**config.mk**
```make
export PLATFORM = ihp-sg13g2
export DESIGN_NAME = audio_adc_rx
export DESIGN_NICKNAME = d
export VERILOG_FILES = /design/src/rtl/audio_adc_rx.sv
export SDC_FILE = /design/constraint.sdc
export NUM_CORES = 1
export LEC_CHECK = 0
export BUFFER_PORTS_ARGS = -buffer_cell sg13g2_buf_2
export CORE_MARGIN = 18
export CORE_UTILIZATION = 64
export CTS_CLUSTER_SIZE = 4
export DETAILED_ROUTE_END_ITERATION = 12
export PLACE_DENSITY = 0.87
export RECOVER_POWER = 25
export SETUP_SLACK_MARGIN = 0.2
export SLEW_MARGIN = 20
export SYNTH_ARGS = -nofsm -noshare
export SYNTH_HDL_FRONTEND = slang
export SYNTH_SLANG_ARGS = --single-unit
export TNS_END_PERCENT = 50
```
**constraint.sdc**
```tcl
create_clock -name m_clock -period 8.42 [get_ports m_clock]
set_input_delay 1.684 -clock m_clock [delete_from_list [all_inputs] [get_ports m_clock]]
set_output_delay 1.684 -clock m_clock [all_outputs]
set_load 0.01 [all_outputs]
```
**src/rtl/audio_adc_rx.sv**
```systemverilog
// rtl/audio_adc_rx.sv - I2S ADC capture: deserialises stereo frames into a show-ahead FIFO
module audio_adc_rx #(
    parameter int WIDTH       = 16,
    parameter int FIFO_AW     = 2,
    parameter int SYNC_STAGES = 2
) (
    input  logic                 m_clock,
    input  logic                 p_reset,
    input  logic                 iAUD_BCK,
    input  logic                 iAUD_ADCLRCK,
    input  logic                 iAUD_ADCDAT,
    output logic [2*WIDTH-1:0]   oDATA,
    output logic                 oDATA_VALID,
    input  logic                 iDATA_RD,
    output logic [FIFO_AW:0]     oLEVEL,
    output logic                 oOVERFLOW,
    output logic                 oFRAME_ERR,
    input  logic                 iCLR
);
    localparam int DEPTH = 1 << FIFO_AW;
    localparam int CNTW  = FIFO_AW + 1;
    localparam int CW    = (WIDTH > 1) ? $clog2(WIDTH) : 1;
    localparam logic [CW-1:0] LAST = CW'(WIDTH - 1);

    typedef enum logic [1:0] {IDLE, DELAY, SHIFT, WAIT} state_t;

    logic [SYNC_STAGES-1:0] bck_sync, lrck_sync, dat_sync;
    logic                   bck_s, lrck_s, dat_s;
    logic                   bck_prev, lrck_prev;
    logic                   brise, lr_rise, lr_fall, lr_edge;

    always_ff @(posedge m_clock or posedge p_reset) begin
        if (p_reset) begin
            bck_sync  <= '0;
            lrck_sync <= '0;
            dat_sync  <= '0;
            bck_prev  <= 1'b0;
            lrck_prev <= 1'b0;
        end else begin
            bck_sync  <= {bck_sync[SYNC_STAGES-2:0], iAUD_BCK};
            lrck_sync <= {lrck_sync[SYNC_STAGES-2:0], iAUD_ADCLRCK};
            dat_sync  <= {dat_sync[SYNC_STAGES-2:0], iAUD_ADCDAT};
            bck_prev  <= bck_s;
            if (brise)
                lrck_prev <= lrck_s;
        end
    end

    assign bck_s   = bck_sync[SYNC_STAGES-1];
    assign lrck_s  = lrck_sync[SYNC_STAGES-1];
    assign dat_s   = dat_sync[SYNC_STAGES-1];
    assign brise   = bck_s & ~bck_prev;
    // LRCK is only judged on bit-clock rises, so glitches between bits never count as edges
    assign lr_rise = brise & lrck_s & ~lrck_prev;
    assign lr_fall = brise & ~lrck_s & lrck_prev;
    assign lr_edge = lr_rise | lr_fall;

    state_t               state;
    logic                 chan;
    logic                 left_valid;
    logic                 push_req;
    logic                 frame_err;
    logic                 ferr_set;
    logic [CW-1:0]        bitcnt;
    logic [WIDTH-2:0]     shreg;
    logic [WIDTH-1:0]     left;
    logic [WIDTH-1:0]     sample;
    logic [2*WIDTH-1:0]   push_data;

    assign sample   = {shreg, dat_s};
    assign ferr_set = brise & lr_edge & ((state == DELAY) | (state == SHIFT));

    always_ff @(posedge m_clock or posedge p_reset) begin
        if (p_reset) begin
            state      <= IDLE;
            chan       <= 1'b0;
            bitcnt     <= '0;
            shreg      <= '0;
            left       <= '0;
            left_valid <= 1'b0;
            push_req   <= 1'b0;
            push_data  <= '0;
            frame_err  <= 1'b0;
        end else begin
            push_req  <= 1'b0;
            frame_err <= ferr_set | (frame_err & ~iCLR);
            if (brise) begin
                case (state)
                    IDLE: begin
                        if (lr_fall) begin
                            state <= DELAY;
                            chan  <= 1'b0;
                        end
                    end
                    DELAY, SHIFT: begin
                        if (lr_edge) begin
                            left_valid <= 1'b0;
                            chan       <= lr_rise;
                            state      <= DELAY;
                        end else if (state == DELAY) begin
                            bitcnt <= '0;
                            state  <= SHIFT;
                        end else begin
                            shreg  <= sample[WIDTH-2:0];
                            bitcnt <= bitcnt + CW'(1);
                            if (bitcnt == LAST) begin
                                state <= WAIT;
                                if (!chan) begin
                                    left       <= sample;
                                    left_valid <= 1'b1;
                                end else if (left_valid) begin
                                    push_req   <= 1'b1;
                                    push_data  <= {left, sample};
                                    left_valid <= 1'b0;
                                end
                            end
                        end
                    end
                    WAIT: begin
                        if (lr_edge) begin
                            state <= DELAY;
                            chan  <= lr_rise;
                        end
                    end
                    default: state <= IDLE;
                endcase
            end
        end
    end

    logic [2*WIDTH-1:0] mem [DEPTH];
    logic [FIFO_AW-1:0] wptr, rptr;
    logic [CNTW-1:0]    count;
    logic               overflow;
    logic               pop, full, wr;

    assign pop  = iDATA_RD & (count != '0);
    assign full = (count == CNTW'(DEPTH));
    // A pop in the same cycle frees the slot, so a full FIFO still accepts the word
    assign wr   = push_req & (~full | pop);

    always_ff @(posedge m_clock or posedge p_reset) begin
        if (p_reset) begin
            for (int i = 0; i < DEPTH; i++)
                mem[i] <= '0;
            wptr     <= '0;
            rptr     <= '0;
            count    <= '0;
            overflow <= 1'b0;
        end else begin
            if (wr) begin
                mem[wptr] <= push_data;
                wptr      <= wptr + FIFO_AW'(1);
            end
            if (pop)
                rptr <= rptr + FIFO_AW'(1);
            case ({wr, pop})
                2'b10:   count <= count + CNTW'(1);
                2'b01:   count <= count - CNTW'(1);
                default: count <= count;
            endcase
            overflow <= (push_req & full & ~pop) | (overflow & ~iCLR);
        end
    end

    assign oDATA       = mem[rptr];
    assign oDATA_VALID = (count != '0);
    assign oLEVEL      = count;
    assign oOVERFLOW   = overflow;
    assign oFRAME_ERR  = frame_err;
endmodule

```
==> flow_summary.toml, run 1 <==
[run]
maxCapViolCount = 0

[synth]
yosys-top-cells-area = "dfrbpq_1, mux2_1, mux4_1, buf_2, buf_8"
synth_area_per_cell_sq_um = 28.9
ys.flop_type = "dfrbpq_1"
synth_seq_area_share_pct = 63.6
synth.distinct_cells = 26
yosys_warnings = 1
yosysMostFrequentCell = "dfrbpq_1"
netlist.area_leader.share_pct = 63.6
ys_ff_latch = 217
synth_fp_nets = 585
syn-cell-area_sq_mm = 0.0167
syn_inst = 578
synth_common_cells = "dfrbpq_1, mux2_1, mux4_1"
yosys.area.top_type = "dfrbpq_1"

[route]
drt-total-wl_mm = 27.4
routedWlPerCell_um = 38.2
wl_metal2_mm = 16.0
first_pass_iters = 4
drt_iter0_markers = 242
drtAntennaViolNets = 0
drc = 0
metal3_length_mm = 10.8
routed.top_layer = "Metal5"
avgViaCountPerCell = 7.37
routed-wl-metal4_um = 672
vias = 5293

[cts]
tritoncts = "done"
cts_hold_buffers = 0
cts_buffer_depth = 3
cts_max_level = 3
post_cts.repair.setup_buffers = 0
clock-sinks = 217
ctsResizeCount = 0
cts_buffers = 64
clock_latency_ns = 0.32
path_clk_slew_ns = 0.02
clockRootBuffer = "buf_8"

[hold_path]
hold_depth = 0
worstHoldStart = "dat_sync[0]"
min_path_type = "reg -> reg"
holdPathEnd = "dat_sync[1]"

[setup_path]
cp_top_family = "buffers and inverters"
cpMostUsedCell = "buf_1"
cp.depth = 6
start_kind = "flip-flop"
cp_num_buf_inv = 5
reg2reg_from = "bck_prev"
rr_endpoint = "push_data[31]"
reg2reg_depth = 6
critPathKind = "reg -> out"
worstPathRequired_ns = 6.74
path_cells = "buf_1 > buf_1 > buf_1 > buf_1 > mux4_1 > buf_2"
crit_arrival_ns = 2.34
r2r_slack_ns = 5.76
slowest_delay_ns = 0.36
path_max_fanout = 7
end_kind = "primary output"
critical_path.slowest_cell = "buf_1"

[die]
fp-row-count = 42
coreArea_sq_mm = 0.0256
die_w_um = 198
taps = 0
die_area_sq_mm = 0.0390
start_util_pct = 65.3
chipHeight_um = 198
ios = 45

[finish]
utilization_pct = 77.8
fin_cells = 718
n_antenna_cell = 0
nets = 724
drive_gt1_share_pct = 15.0
stdcell_area_sq_mm = 0.0199
n_fill_cell = 787
syn_to_final_growth_pct = 19.2
multi_input_area_sq_mm = 0.00555
register_area_sq_mm = 0.0106

[timing]
timing.hold.ws_ns = 0.187
max_freq_mhz = 248
finalCriticalPeriod_ns = 4.03
rsz0062_at_grt = "no"
period_share_pct = 47.8
hold_viol = 0
final_max_slew_viol_count = 0
worstMarginPinSlew_ns = 0.800
drv_fanout = 0
finalSetupTns_ns = 0
skew_ns = 0.00984
slew_headroom_pct = 68.1
setup_violations = 0

[placement]
placed_area_sq_mm = 0.0172
portBuffers = 44
gp_congestion = 0.467
hpwlAfterDp_mm = 17.8
place_inst = 651

[global_route]
track_usage_pct = 9.47
grt-ovfl-total = 0
grt_max_degree = 9
grt_pass1_vias = 5640
antenna_found_initial = 0
grt_pass1_wl_mm = 42.9

[power_and_ir_drop]
powerDensity_mw_per_mm2 = 157
max-vdd-ir-drop_v = 0.00110
p_leak_nw = 557

[outcome]
status = "completed"
[layout make-up]
| class | count | share of cell area, % |
|---|---|---|
| timing repair buffer | 116 | 4.61 |
| sequential | 217 | 53.4 |
| clock inverter | 2 | 0.0638 |
| inverter | 9 | 0.246 |
| multi-input combinational | 309 | 27.9 |
| clock buffer | 65 | 13.8 |
[worst max-delay path by stage]
stage                     startpoint        end  slack, ns
after floorplan              p_reset   bck_prev       2.85
after global placement       rptr[0]  oDATA[20]       4.83
after detailed placement     rptr[0]  oDATA[20]       4.78
after CTS                    rptr[0]  oDATA[20]       4.39
after global routing         rptr[0]  oDATA[20]       4.27
final                        rptr[0]  oDATA[20]       4.39
[power breakdown]
part	internal (mW)	switching [mW]
combinational	0.178	0.0826
clock	1.04	0.389
sequential	1.42	0.0205
[logic make-up after synthesis]
| kind of cell | after synthesis | share of synthesized area [%] |
|---|---|---|
| flops | 217 | 63.6 |
| compound gates | 22 | 1.27 |
| xor+xnor | 9 | 0.782 |
| simple gates | 53 | 3.03 |
| buf+inv | 52 | 3.05 |
| mux | 225 | 28.3 |
[sequential cells by signal (all words and copies together) (netlist names), 3 cells and up]
register   count
mem          128
shreg         15
bitcnt         4
oLEVEL         3
push_data     32
left          16
[layout by cell type, fill, tap and decap left out, drive strengths merged, types with 4 or more instances in the layout]
cell type / instances
nor2: 4
nand2b: 8
nor3: 4
mux4: 32
dfrbpq: 217
xnor2: 6
buf: 181
nand3: 5
nor2b: 5
o21ai: 12
inv: 11
nand2: 13
nand4: 5
mux2: 193
a21oi: 5
[metrics by stage]
step,setup slack (ns),power [mW]
final,4.39,3.13
after global routing,4.27,3.19
after CTS,4.39,3.13
after detailed placement,4.78,1.71
after global placement,4.83,1.70
after floorplan,2.85,1.69
[routing by layer]
metal	vias to the layer above	GRT usage, %
Metal5	-	0
Metal4	2	0.0114
Metal3	120	12.8
Metal2	2567	26.6
Metal1	2604	-
No activity file was read; power rests on OpenSTA's default activity.
==> run 2: changes to the inputs <==
--- a/config.mk
+++ b/config.mk
@@ -7,10 +7,10 @@
 export LEC_CHECK = 0
 export BUFFER_PORTS_ARGS = -buffer_cell sg13g2_buf_2
 export CORE_MARGIN = 18
-export CORE_UTILIZATION = 64
+export CORE_UTILIZATION = 54
 export CTS_CLUSTER_SIZE = 4
 export DETAILED_ROUTE_END_ITERATION = 12
-export PLACE_DENSITY = 0.87
+export PLACE_DENSITY = 0.78
 export RECOVER_POWER = 25
 export SETUP_SLACK_MARGIN = 0.2
 export SLEW_MARGIN = 20
==> constraint.sdc (replaced) <==
create_clock -name m_clock -period 3.2 [get_ports m_clock]
set_input_delay 0.64 -clock m_clock [delete_from_list [all_inputs] [get_ports m_clock]]
set_output_delay 0.64 -clock m_clock [all_outputs]
set_load 0.01 [all_outputs]
==> flow_summary.toml, run 2 (same netlist as run 1, synthesis figures left out) <==
[outcome]
status = "completed"

[die]
coreArea_sq_mm = 0.0305
fp-row-count = 46
die_w_um = 212
ios = 45
die_area_sq_mm = 0.0449
taps = 0
start_util_pct = 54.9
chipHeight_um = 212

[cts]
ctsResizeCount = 0
post_cts.repair.setup_buffers = 0
clock-sinks = 217
cts_buffers = 64
clock_latency_ns = 0.33
clockRootBuffer = "buf_8"
cts_max_level = 3
cts_buffer_depth = 3
path_clk_slew_ns = 0.02
tritoncts = "done"
cts_hold_buffers = 0

[finish]
fin_cells = 721
top_regs = "mem: 128 flops, push_data: 32 flops, left: 16 flops"
largest_reg_flops = 128
nets = 727
final_common_cell = "dfrbpq_1"
regMostFlops = "mem"
stdcell_area_sq_mm = 0.0200
drive_gt1_share_pct = 15.8
mostFrequentLayoutCells = "dfrbpq_1, mux2_1, buf_1"
utilization_pct = 65.5
syn_to_final_growth_pct = 19.4
n_antenna_cell = 0

[timing]
fin_ws_ns = 0.870
max_freq_mhz = 429
hold_viol = 0
timing.hold.ws_ns = 0.190
rsz0062_at_grt = "no"
period_share_pct = 72.8
drv_fanout = 0
setup_violations = 0
worstMarginPinSlew_ns = 0.730
slew_headroom_pct = 70.9
finalCriticalPeriod_ns = 2.33
finalSetupTns_ns = 0
final_max_slew_viol_count = 0
skew_ns = 0.00750

[route]
drtAntennaViolNets = 0
drc = 0
drt-total-wl_mm = 26.6
avgViaCountPerCell = 7.21
first_pass_iters = 4
vias = 5196
routedWlPerCell_um = 36.9
drt_iter0_markers = 220

[hold_path]
min_path_type = "reg -> reg"
worstHoldStart = "lrck_sync[0]"
hold_depth = 0
holdPathEnd = "lrck_sync[1]"

[power_and_ir_drop]
max-vdd-ir-drop_v = 0.00354
total_power_mw = 8.22
p_leak_nw = 847
powerDensity_mw_per_mm2 = 412

[setup_path]
rr_endpoint = "push_data[5]"
path_max_fanout = 8
reg2reg_from = "bck_prev"
critPathKind = "reg -> reg"
r2r_slack_ns = 0.87
end_kind = "flip-flop"
start_kind = "flip-flop"
crit_arrival_ns = 2.53
reg2reg_depth = 6
worstPathRequired_ns = 3.40

[global_route]
antenna_found_initial = 0
grt-ovfl-total = 0
grt_pass1_wl_mm = 42.4
grt_max_degree = 9
grt_pass1_vias = 5754
track_usage_pct = 8.05

[placement]
place_ws_ns = 1.13
hpwlAfterDp_mm = 18.4
place_inst = 654
gp_congestion = 0.478
placed_area_sq_mm = 0.0172
portBuffers = 44

[run]
maxCapViolCount = 0
-- run 2: changes by cell type in the layout (fill, tap and decap cells not counted) --
| cell | change |
|---|---|
| buf_1 | -3 |
| buf_2 | +4 |
| buf_4 | +2 |
-- run 2: worst max path at each step --
stage | from | to | slack [ns]
floorplan | p_reset | bck_prev | 0.49
global placement | iDATA_RD | mem[53] | 1.18
detailed placement | iDATA_RD | mem[11] | 1.13
CTS | rptr[0] | oDATA[21] | 0.84
global route | bck_prev | push_data[5] | 0.60
finish | bck_prev | push_data[5] | 0.87
-- run 2: per-layer routing --
metal   share of wire [%]  GRT usage [%]  up-vias  wire length (um)
Metal1                  -              -     2605                 -
Metal2                 58           21.8     2514             15500
Metal3                 41           11.5       75             10800
Metal4                1.1         0.0692        2               305
Metal5              0.023              0        -                 6
-- run 2: area by class of cell --
type	count	area (sq um)
repair buffers	119	962
flip-flops and latches	217	10600
inverters	9	49.0
multi-input cells	309	5550
clock inverters	2	12.7
fillers	1240	10500
clock buffers	65	2750
-- run 2: worst max-delay path: stages, from the launching register on --
cell and delay [ns]:
dfrbpq_1 0.17, nand2b_1 0.20, nor4_1 0.64, nand4_1 0.65, buf_4 0.24, buf_2 0.15, mux2_1 0.16
-- run 2: power by group --
part	switching, mW	total (mW)	internal, mW
Sequential	0.0599	3.80	3.74
Combinational	0.212	0.683	0.471
Clock	1.02	3.74	2.72
